**src/rtl/addr_dec_pkg.sv**
```systemverilog
// addr_dec_pkg: shared FSM states, target/error encodings and region patterns
package addr_dec_pkg;
    typedef enum logic [2:0] {IDLE, ISSUE, BUSY, DONE, ERR} state_t;
    typedef logic [1:0] tgt_t;
    localparam tgt_t TGT_NONE = 2'b00;
    localparam tgt_t TGT_A = 2'b01;
    localparam tgt_t TGT_B = 2'b10;
    localparam logic [1:0] ERR_DEC = 2'b01;
    localparam logic [1:0] ERR_TMO = 2'b10;
    localparam logic [3:0] REGION_A = 4'b101?;
    localparam logic [3:0] REGION_B = 4'b001?;
endpackage

```
**src/rtl/addr_region_decoder.sv**
```systemverilog
// addr_region_decoder: wildcard address-to-target region decode
// Ports: addr (4-bit address), tgt_sel (one-hot target, 0 on miss), hit (address maps to a target)
module addr_region_decoder
    import addr_dec_pkg::*;
(
    input  logic [3:0] addr,
    output tgt_t       tgt_sel,
    output logic       hit
);
    always_comb begin
        casez (addr)
            REGION_A: tgt_sel = TGT_A;
            REGION_B: tgt_sel = TGT_B;
            default:  tgt_sel = TGT_NONE;
        endcase
    end
    assign hit = tgt_sel != TGT_NONE;
endmodule

```
**src/rtl/addr_decode_arbiter.sv**
```systemverilog
// addr_decode_arbiter: round-robin arbiter that decodes the winner's address and sequences it to a shared target
// Ports: clk/rst (sync, active high); req/addr per requester; gnt/ack/err per requester with err_code;
//        tgt_sel/tgt_valid/tgt_ready/tgt_done target handshake; busy whenever not idle
module addr_decode_arbiter
    import addr_dec_pkg::*;
#(
    parameter int N_REQ   = 2,
    parameter int ADDR_W  = 4,
    parameter int TIMEOUT = 16
) (
    input  logic                    clk,
    input  logic                    rst,
    input  logic [N_REQ-1:0]        req,
    input  logic [N_REQ*ADDR_W-1:0] addr,
    output logic [N_REQ-1:0]        gnt,
    output logic [N_REQ-1:0]        ack,
    output logic [N_REQ-1:0]        err,
    output logic [1:0]              err_code,
    output logic [1:0]              tgt_sel,
    output logic                    tgt_valid,
    input  logic                    tgt_ready,
    input  logic                    tgt_done,
    output logic                    busy
);
    localparam int IDX_W = $clog2(N_REQ);
    localparam int CNT_W = $clog2(TIMEOUT);

    state_t           state, state_n;
    logic [IDX_W-1:0] rr_ptr, win, owner;
    logic [CNT_W-1:0] cnt;
    tgt_t             tgt_q, dec_sel;
    logic [1:0]       code_q;
    logic             dec_hit, active, expired;
    logic [N_REQ-1:0] owner_oh;

    // Reverse scan so the requester closest above rr_ptr is the last (winning) assignment.
    always_comb begin
        win = rr_ptr;
        for (int i = N_REQ - 1; i >= 0; i--) begin
            if (req[(int'(rr_ptr) + i) % N_REQ]) win = IDX_W'((int'(rr_ptr) + i) % N_REQ);
        end
    end

    addr_region_decoder u_dec (
        .addr    (addr[int'(win) * ADDR_W +: ADDR_W]),
        .tgt_sel (dec_sel),
        .hit     (dec_hit)
    );

    assign expired = cnt == CNT_W'(TIMEOUT - 1);

    always_comb begin
        state_n = state;
        case (state)
            IDLE:    if (|req) state_n = dec_hit ? ISSUE : ERR;
            ISSUE:   if (tgt_ready) state_n = BUSY;
            BUSY:    state_n = tgt_done ? DONE : expired ? ERR : BUSY;
            DONE:    state_n = IDLE;
            ERR:     state_n = IDLE;
            default: state_n = IDLE;
        endcase
    end

    always_ff @(posedge clk) begin
        if (rst) begin
            state  <= IDLE;
            rr_ptr <= '0;
            owner  <= '0;
            tgt_q  <= TGT_NONE;
            code_q <= 2'b00;
            cnt    <= '0;
        end else begin
            state <= state_n;
            if (state == IDLE && |req) begin
                owner  <= win;
                tgt_q  <= dec_sel;
                code_q <= ERR_DEC;
            end
            // Only matters if BUSY exits to ERR, which can then only be a timeout.
            if (state == BUSY) code_q <= ERR_TMO;
            if (state == ISSUE) cnt <= '0;
            else if (state == BUSY) cnt <= cnt + 1'b1;
            if (state == DONE || state == ERR) rr_ptr <= (int'(owner) == N_REQ - 1) ? '0 : owner + 1'b1;
        end
    end

    assign active    = state == ISSUE || state == BUSY;
    assign owner_oh  = N_REQ'(1) << owner;
    assign gnt       = active ? owner_oh : '0;
    assign ack       = state == DONE ? owner_oh : '0;
    assign err       = state == ERR ? owner_oh : '0;
    assign err_code  = state == ERR ? code_q : 2'b00;
    assign tgt_sel   = active ? tgt_q : TGT_NONE;
    assign tgt_valid = state == ISSUE;
    assign busy      = state != IDLE;
endmodule
```
**config.mk**
```make
export PLATFORM = asap7
export DESIGN_NAME = addr_decode_arbiter
export DESIGN_NICKNAME = d
export VERILOG_FILES = /design/src/rtl/addr_dec_pkg.sv /design/src/rtl/addr_region_decoder.sv /design/src/rtl/addr_decode_arbiter.sv
export SDC_FILE = /design/constraint.sdc
export NUM_CORES = 1
export LEC_CHECK = 0
export ABC_CLOCK_PERIOD_IN_PS = 453
export BUFFER_PORTS_ARGS = -buffer_cell BUFx2_ASAP7_75t_R
export CORE_MARGIN = 0.5
export CORE_UTILIZATION = 49
export CORNER = BC
export DETAILED_ROUTE_END_ITERATION = 16
export PLACE_DENSITY = 0.77
export SYNTH_ARGS = -nofsm -noshare
export SYNTH_HDL_FRONTEND = slang
export SYNTH_SLANG_ARGS = --single-unit
```
**constraint.sdc**
```tcl
# times in ps, capacitances in fF
create_clock -name clk -period 453 [get_ports clk]
set_input_delay 90.6 -clock clk [delete_from_list [all_inputs] [get_ports clk]]
set_output_delay 90.6 -clock clk [all_outputs]
set_load 3 [all_outputs]
```
# --- Word-level counts from Yosys, hierarchy flattened ---
# Index checks and enable logic that the tools add are counted.
word_totals:
  regBits: 13
  latch_bits: 0
  mem_bits_rw: 0
  rom_bits: 0
  in_bits: 14
  output_inout_bits: 12
  n_memories: 0
op_classes:
  addsub: 3
  mul: 0
  n_div: 0
  n_lt_le_gt_ge: 2
  eq_ne: 9
  n_shift: 2
  mux: 22
  bitwise: 1
  n_reduce_logical: 11
op_table:
  columns: ["cell", "count"]
  rows:
  - ["two-way mux 3 bit", 5]
  - ["two-way mux 2 bit", 7]
  - ["case mux 3 bit (3 select lines)", 1]
  - ["two-way mux 1 bit", 8]
  - ["indexed part select 8 x 4 -> 4 bit", 1]
  - ["equality test 3 x 1 -> 1 bit, second input constant", 2]
  - ["equality test 3 x 2 -> 1 bit, second input constant", 2]
  - ["equality test 3 bit, second input constant", 2]
  - ["OR reduction 2 bit", 3]
  - ["adder 4 x 1 -> 4 bit, second input constant", 1]
  - ["equality test 4 bit, second input constant", 1]
  - ["case mux 2 bit (2 select lines)", 1]
  - ["nonzero test 2 bit", 2]
  - ["logical NOT 3 bit", 1]
  - ["< comparator 2 x 3 -> 1 bit, second input constant", 1]
  - ["nonzero test 3 bit", 1]
  - ["adder 1 bit, second input constant", 2]
  - ["logical OR 1 bit", 2]
  - ["< comparator 1 x 2 -> 1 bit, second input constant", 1]
  - ["!= test 2 x 1 -> 1 bit, second input constant", 1]
  - ["!= test 2 bit, second input constant", 1]
  - ["AND reduction 2 bit", 1]
  - ["left shift 1 x 1 -> 2 bit, first input constant", 1]
  - ["AND 1 bit, first input constant", 1]
  - ["logical AND 1 bit", 1]

# --- Longest topological paths before layout ---
# Gate-level depths: netlist (run 1).
depth:
  word_depth: 14
  depth_mapped: 5
  mapped_depth_nobuf: 5

# --- Hierarchy ---
# From an unflattened synthesis (run 1), not the netlist that was laid out.
unflattened:
  cells_unflattened: 101
  area_unflattened_um2: 12.116
by_module_without_submodules:
  columns: ["module", "instances", "cells_each", "area_each_um2"]
  rows:
  - ["addr_decode_arbiter", 1, 96, 11.722]
  - ["addr_region_decoder", 1, 5, 0.394]

# --- Least setup slack after synthesis (run 1) ---
# OpenSTA, ideal clock, no wires.
synth_timing:
  kind: "register to output"
  startpoint: "reg state[0]"
  endpoint: "out gnt[1]"
  t_arrival_ps: 132.5
  required_time_ps: 362.4
  setup_slack_ps: 229.9
  path_stages_with_launch: 6
  n_path_buf: 1
  path_cell_list: "DFFHQNx1 > INVx2 > AND3x1 > BUFx2 > NOR2x1 > NOR2x1"
synth_via:
  elab_chain_len: 3
  elab_cells_between_ends: 4
synth_lines:
  columns: ["element", "line_no", "rtl"]
  rows:
  - ["start: declaration", "addr_decode_arbiter.sv:28", "state_t state, state_n;"]
  - ["start signal: assignment", "addr_decode_arbiter.sv:73", "state <= state_n;"]
  - ["equality test 3 x 1 -> 1 bit", null, null]
  - ["named net tgt_valid", "addr_decode_arbiter.sv:20", "output logic tgt_valid,"]
  - ["logical OR 1 bit", "addr_decode_arbiter.sv:87", "assign active = state == ISSUE || state == BUSY;"]
  - ["two-way mux 2 bit", "addr_decode_arbiter.sv:89", "assign gnt = active ? owner_oh : '0;"]
  - ["end: declaration", "addr_decode_arbiter.sv:15", "output logic [N_REQ-1:0] gnt,"]
# The timed path passes the listed nets, and every way through them passes these cells.

# --- Worst setup path after layout (run 1) ---
layout_timing:
  startpoint: "reg state[0]"
  endpoint: "out tgt_sel[0]"
layout_via:
  elab_chain_len: 3
  elab_cells_between_ends: 4
layout_lines:
  columns: ["element", "line_no", "rtl"]
  rows:
  - ["equality test 3 x 1 -> 1 bit / equality test 3 x 2 -> 1 bit (equally long branches)", "addr_decode_arbiter.sv:87", null]
  - ["logical OR 1 bit (*)", "addr_decode_arbiter.sv:87", null]
  - ["two-way mux 2 bit (*)", "addr_decode_arbiter.sv:93", "assign tgt_sel = active ? tgt_q : TGT_NONE;"]
  - ["end: declaration", "addr_decode_arbiter.sv:19", "output logic [1:0] tgt_sel,"]
# Every way passes the cells marked *; elsewhere a longest branch is shown, timed or not.

==> reports/qor.csv, run 1 <==
metric,value,unit
cts_buffers,3,
postSynthCellCount,98,
period_minus_slack,274,ps
grt.overflow.total,0,
finalMaxSlewViolations,0,
wl_per_cell,1.25,um
viasPerCell,5.71,
ys_types,23,
m2Wirelength,80,um
cts_htree_levels,1,
drt_iter0_drc,12,
placed_area,13.7,um^2
die_area,33.4,um^2
setup.worst_path.start_class,flop,
port_buffers,23,
ctsHoldBuffers,0,
required,362,ps
cts_tree,done,
syn_area_per_cell,0.114,um^2
synth.ff_latch_count,13,
slew-limit-headroom,0.833,
grt_pass1_wl,337,um
cts_buffer_depth,2,
antenna_cells,0,
critPathKind,reg2out,
synth_flop_cell,DFFHQNx1,
hp-class,reg2reg,
place_congestion,0.477,
path_max_fanout,7,
grt_max_degree,9,
cp.arrival,184,ps
num-nets-final,138,
fp.dieW,5.78,um
max_freq,3650,MHz
endpoint_kind,output port,
power_density,9610,nW/um^2
yosys.area.top_type,DFFHQNx1,
synth_common_cells,"INVx1 (16), DFFHQNx1 (13), NOR2x1 (12)",
yosysMostFrequentCell,INVx1,
final_area,14.2,um^2
drv_cap,0,
final.period_utilization,0.605,
core,21.6,um^2
hpwl,157,um
die_h,5.78,um
clk_pin_slew,20,ps
hold_violations,0,
seq_area_frac_synth,0.338,
clock_skew,2.38,ps
finalSetupTns,0,ps
area_delta_synth_final,26.5,%
setup_viol,0,
wl_m3,91,um
io_pins,26,
wl_m4,16,um
synthArstFlopShare,0,
grt_pass1_vias,867,
outcome,completed,
post-cts-setup-buffer-count,0,
max_slew.worst_pin.slew,53.3,ps
drc,0,
ir_drop,0.00410,V
track_usage,0.0792,
start_util,0.520,
ys_top_cells_by_area,"DFFHQNx1 (34%), NOR2x1 (9.4%), AND3x1 (7.8%), OA21x2 (7.3%), INVx1 (6.2%)",
power.leakage,8.50,nW
rows,17,
clock_latency,32,ps
finalPower,0.136,mW
cts.sinks,13,
drtAntennaViolNets,0,
cts-root-buf,BUFx2,
drtPass1Iterations,3,
cts-resized-gates,0,
syn-cell-area,11.2,um^2
holdWs,42.3,ps
ys.warnings.count,1,
netlist.area_leader.share,0.338,
rsz0062_at_grt,no,
syn_nets,112,
wirelength,196,um
drive_above_1_share,0.398,
vias,896,
-- sequential cells by signal, summed over array words and instances, names as in the netlist --
register  flops
cnt           4
code_q        2
owner         1
rr_ptr        1
state         3
tgt_q         2
-- layer usage --
layer  global-route usage  share of wire  vias to the layer above
M5                 0.0379          0.036                        0
M4                 0.0303          0.082                       13
M7                      0              0                        -
M1                      -              -                      381
M3                  0.148           0.46                       43
M6                      0              0                        0
M2                  0.173           0.41                      459
-- metrics by stage --
| step | cells | util | setup slack, ps |
|---|---|---|---|
| after floorplan | 98 | - | 230 |
| after global placement | 153 | 0.637 | 219 |
| after detailed placement | 153 | 0.637 | 216 |
| after CTS | 157 | 0.658 | 179 |
| after global routing | 157 | 0.658 | 171 |
| final | 157 | 0.658 | 179 |
-- area by class of cell --
cell class	count	area, um^2
Multi-Input combinational cell	65	6.46
Fill cell	132	7.38
Inverter	18	0.816
Tap cell	34	0.991
Timing Repair Buffer	23	1.68
Sequential cell	13	3.79
Clock buffer	4	0.452
-- worst paths after layout --
kind	startpoint	endpoint	slack [ps]	cells after the start
max	state[0]	tgt_sel[0]	179	5
min reg2reg	tgt_q[1]	tgt_q[1]	42	1
min	tgt_q[1]	tgt_q[1]	42	1
max reg2reg	state[2]	cnt[3]	277	5
-- placed cells by master, fill, tap and decap left out, types with 3 or more instances in the layout --
master / count
NAND2x1: 4
OR4x1: 3
AND3x1: 10
OA211x2: 4
NOR2x1: 12
BUFx2: 26
OR3x1: 6
INVx1: 16
AND2x2: 3
OA21x2: 8
DFFHQNx1: 13
-- worst max-delay path: stages, from the launching register on --
cell	delay [ps]
DFFHQNx1	48
INVx2	14
AND3x1	36
NOR2x1	25
NOR2x1	10
BUFx2	18
-- where the power goes --
part / internal (mW) / switching (mW) / total, mW
combinational: 0.0196 / 0.0220 / 0.0416
clock: 0.0238 / 0.0156 / 0.0394
sequential: 0.0502 / 0.00515 / 0.0554
-- cells by family after synthesis --
kind of cell             synth area share
AO/OA/AOI/OAI                       0.189
XOR/XNOR                           0.0143
buffers and inverters              0.0858
flip-flops                          0.338
AND/OR/NAND/NOR                     0.350
adder cells (fa/ha/maj)            0.0234
Power figures use the tool's default switching activity.
==> inputs of run 2 (changes only) <==
--- a/config.mk
+++ b/config.mk
@@ -5,7 +5,7 @@
 export SDC_FILE = /design/constraint.sdc
 export NUM_CORES = 1
 export LEC_CHECK = 0
-export ABC_CLOCK_PERIOD_IN_PS = 453
+export ABC_CLOCK_PERIOD_IN_PS = 260
 export BUFFER_PORTS_ARGS = -buffer_cell BUFx2_ASAP7_75t_R
 export CORE_MARGIN = 0.5
 export CORE_UTILIZATION = 49
==> constraint.sdc (replaced) <==
# times in ps, capacitances in fF
create_clock -name clk -period 260 [get_ports clk]
set_input_delay 52 -clock clk [delete_from_list [all_inputs] [get_ports clk]]
set_output_delay 52 -clock clk [all_outputs]
set_load 3 [all_outputs]
==> reports/qor.csv, run 2 (synthesis results as in run 1) <==
metric,value,unit
holdWs,31.6,ps
fp.dieW,5.78,um
track_usage,0.0757,
drc,0,
final.period_utilization,0.907,
rows,17,
drv_cap,0,
final_area,14.2,um^2
ir_drop,0.00701,V
n_fill_cell,120,
crit_start,state[0],
clock_skew,2.23,ps
setup_viol,0,
vias,904,
max_freq,4240,MHz
cts_tree,done,
largest_registers,"cnt x4, state x3",
max_slew.worst_pin.slew,53.5,ps
cts-root-buf,BUFx2,
placed_area,13.7,um^2
reg2reg_depth,5,
critPathKind,reg2out,
holdPathStages,2,
hp-class,in2reg,
drtAntennaViolNets,0,
finalSetupTns,0,ps
die_h,5.78,um
antenna_cells,0,
wirelength,195,um
grt_max_degree,9,
timing.rr.end,cnt[3],
largest_register,cnt,
drtPass1Iterations,2,
area_delta_synth_final,26.5,%
path_max_fanout,7,
cts_buffers,3,
min-delay-start,rst,
viasPerCell,5.76,
required,208,ps
post-cts-setup-buffer-count,0,
grt_pass1_wl,328,um
die_area,33.4,um^2
clk_pin_slew,20,ps
hold_violations,0,
cts.sinks,13,
power.leakage,8.50,nW
cts_buffer_depth,2,
place_ws,62.5,ps
largest_reg_flops,4,
grt.overflow.total,0,
hpwl,154,um
drt_iter0_drc,9,
place_congestion,0.477,
finalMaxSlewViolations,0,
grt_pass1_vias,856,
cp.arrival,184,ps
cts_htree_levels,1,
start_util,0.520,
core,21.6,um^2
num-nets-final,138,
port_buffers,23,
rsz0062_at_grt,no,
ctsHoldBuffers,0,
wl_per_cell,1.24,um
outcome,completed,
period_minus_slack,236,ps
r2r_slack,84,ps
power_density,16800,nW/um^2
setup_slack,24.3,ps
worstReg2RegStart,state[2],
mostFrequentLayoutCell,BUFx2,
final_cell_mix,"BUFx2 (26), INVx1 (16), DFFHQNx1 (13)",
slew-limit-headroom,0.833,
setup.worst_path.start_class,flop,
clock_latency,32,ps
io_pins,26,
endpoint_kind,output port,
cts-resized-gates,0,
hold_path_end,tgt_q[1],
drive_above_1_share,0.398,
## run 2: through the flow
stage / util / instances / power (mW)
2_1_floorplan: - / 98 / 0.156
3_3_place_gp: 0.637 / 153 / 0.171
3_5_place_dp: 0.637 / 153 / 0.172
4_1_cts: 0.658 / 157 / 0.237
5_1_grt: 0.658 / 157 / 0.243
6_report: 0.658 / 157 / 0.238
## run 2: layer usage
metal	up-vias	global-route usage	wire length (um)	share of wire
M7	-	0	0	0
M6	0	0	0	0
M5	0	0.0261	5	0.026
M4	11	0.0329	18	0.092
M3	51	0.146	92	0.47
M2	461	0.165	79	0.41
M1	381	-	-	-
## run 2: layout make-up
class                   instances  area [um^2]  area share
clock buffers                   4        0.452      0.0319
inverters                      18        0.816      0.0576
multi-input cells              65         6.46       0.455
flip-flops and latches         13         3.79       0.267
well taps                      34        0.991      0.0699
repair buffers                 23         1.68       0.118
## run 2: report_power, final
| group | total (mW) | switching [mW] | leakage [nW] | internal [mW] |
|---|---|---|---|---|
| Clock | 0.0686 | 0.0273 | 0.359 | 0.0414 |
| Combinational | 0.0726 | 0.0383 | 6.02 | 0.0342 |
| Sequential | 0.0964 | 0.00888 | 2.12 | 0.0875 |
## run 2: worst max path at each step
| stage | endpoint | cells after the start |
|---|---|---|
| floorplan | gnt[1] | 5 |
| global placement | tgt_sel[0] | 5 |
| detailed placement | tgt_sel[1] | 5 |
| CTS | tgt_sel[0] | 5 |
| global route | tgt_sel[0] | 5 |
| finish | tgt_sel[0] | 5 |
## run 2: worst max-delay path, cell delays in order, from the launching register on
cell and delay, ps:
DFFHQNx1 47, INVx2 14, AND3x1 36, NOR2x1 25, NOR2x1 10, BUFx2 18
==> inputs of run 3 (changes only) <==
--- a/config.mk
+++ b/config.mk
@@ -7,11 +7,15 @@
 export LEC_CHECK = 0
 export ABC_CLOCK_PERIOD_IN_PS = 260
 export BUFFER_PORTS_ARGS = -buffer_cell BUFx2_ASAP7_75t_R
+export CAP_MARGIN = 15
 export CORE_MARGIN = 0.5
 export CORE_UTILIZATION = 49
 export CORNER = BC
 export DETAILED_ROUTE_END_ITERATION = 16
-export PLACE_DENSITY = 0.77
+export GPL_TIMING_DRIVEN = 0
+export PLACE_DENSITY = 0.76
 export SYNTH_ARGS = -nofsm -noshare
 export SYNTH_HDL_FRONTEND = slang
+export SYNTH_HIERARCHICAL = 1
+export SYNTH_MINIMUM_KEEP_SIZE = 0
 export SYNTH_SLANG_ARGS = --single-unit
==> reports/qor.csv, run 3 <==
metric,value,unit
cts_htree_levels,1,
cts_buffer_depth,2,
max_freq,4520,MHz
vias,889,
clock_latency,32,ps
syn_nets,113,
die_h,5.94,um
endpoint,ack[0],
drv_cap,0,
drc,0,
ctsHoldBuffers,0,
cts_tree,done,
crit_start,state[1],
finalNonFillerCells,161,
start_util,0.506,
largest_register,cnt,
drive_above_1_share,0.456,
num-nets-final,140,
worstReg2RegStart,rr_ptr,
wirelength,195,um
ir_drop,0.00691,V
syn-cell-area,11.9,um^2
final_area,15.0,um^2
die_area,35.2,um^2
grt_max_degree,11,
finalMaxSlewViolations,0,
place_congestion,0.499,
grt_pass1_wl,341,um
cpPeakStageDelay,40,ps
cp_cell_sequence,"BUFx3, INVx1, AND3x1, AND2x2, BUFx2",
largest_reg_flops,4,
wl_per_cell,1.21,um
syn_area_per_cell,0.121,um^2
clock_skew,2.08,ps
finalSetupTns,0,ps
cp_num_buf_inv,3,
cp.arrival,169,ps
area_delta_synth_final,26.0,%
core,23.6,um^2
antenna_cells,0,
rows,18,
clk_pin_slew,19,ps
setup_viol,0,
cts-root-buf,BUFx2,
drtPass1Iterations,4,
holdWs,32.3,ps
power.leakage,9.38,nW
slowest_stage,DFFHQNx1,
io_pins,26,
hpwl,164,um
path_max_fanout,10,
port_buffers,22,
track_usage,0.0772,
drtAntennaViolNets,0,
critPathKind,reg2out,
hp-class,in2reg,
rsz0062_at_grt,no,
post-cts-setup-buffer-count,0,
timing.rr.end,state[2],
largest_registers,"cnt x4, state x3",
endpoint_kind,output port,
viasPerCell,5.52,
dp_cells,157,
ys.warnings.count,33,
fp.dieW,5.94,um
placed_area,14.6,um^2
final.period_utilization,0.851,
outcome,completed,
drt_iter0_drc,21,
crit_cells,5,
cts_buffers,3,
setup.worst_path.start_class,flop,
postSynthCellCount,99,
r2r_slack,84,ps
grt_pass1_vias,860,
hold_violations,0,
required,208,ps
reg2reg_depth,7,
period_minus_slack,221,ps
cp_top_family,buffers and inverters,
cts.sinks,13,
power_density,17800,nW/um^2
cts-resized-gates,0,
grt.overflow.total,0,
mostFrequentLayoutCell,BUFx2,
max_slew.worst_pin.slew,38.4,ps
slew-limit-headroom,0.880,
final_cell_mix,"BUFx2 (27), DFFHQNx1 (13), INVx1 (12), AND2x2 (12), AND3x1 (8)",
[run 3: layer usage]
layer	track usage	up-vias	wire length [um]
M1	-	389	-
M2	0.172	438	80
M3	0.146	46	86
M4	0.0232	16	17
M5	0.0391	0	10
M6	0	0	0
M7	0	-	0
[run 3: metrics by stage]
step	worst slack (ps)	utilization	total power [mW]
floorplan	76.0	-	0.185
detailed placement	47.1	0.618	0.203
global placement	48.1	0.618	0.202
global route	33.2	0.637	0.275
finish	38.8	0.637	0.268
CTS	38.5	0.637	0.269
[run 3: cell type report]
class                           instances  area (um^2)
Tap cell                               36         1.05
Sequential cell                        13         3.79
Timing Repair Buffer                   22         1.60
Clock buffer                            4        0.452
Fill cell                             145         8.57
Multi-Input combinational cell         68         7.04
Inverter                               13        0.583
Buffer                                  5        0.525
[run 3: worst min-delay path by stage]
stage	startpoint	to	slack (ps)	cells after the start
floorplan	code_q[0]	code_q[0]	41	1
global placement	code_q[0]	code_q[0]	42	1
detailed placement	code_q[0]	code_q[0]	42	1
CTS	rst	rr_ptr	32	2
global route	rst	rr_ptr	32	2
finish	rst	rr_ptr	32	2
[run 3: where the power goes]
part           switching (mW)  leakage [nW]  internal, mW
Sequential            0.00581          2.12        0.0894
Combinational          0.0557          6.90        0.0486
Clock                  0.0271         0.359        0.0414
Total                  0.0886          9.38         0.179
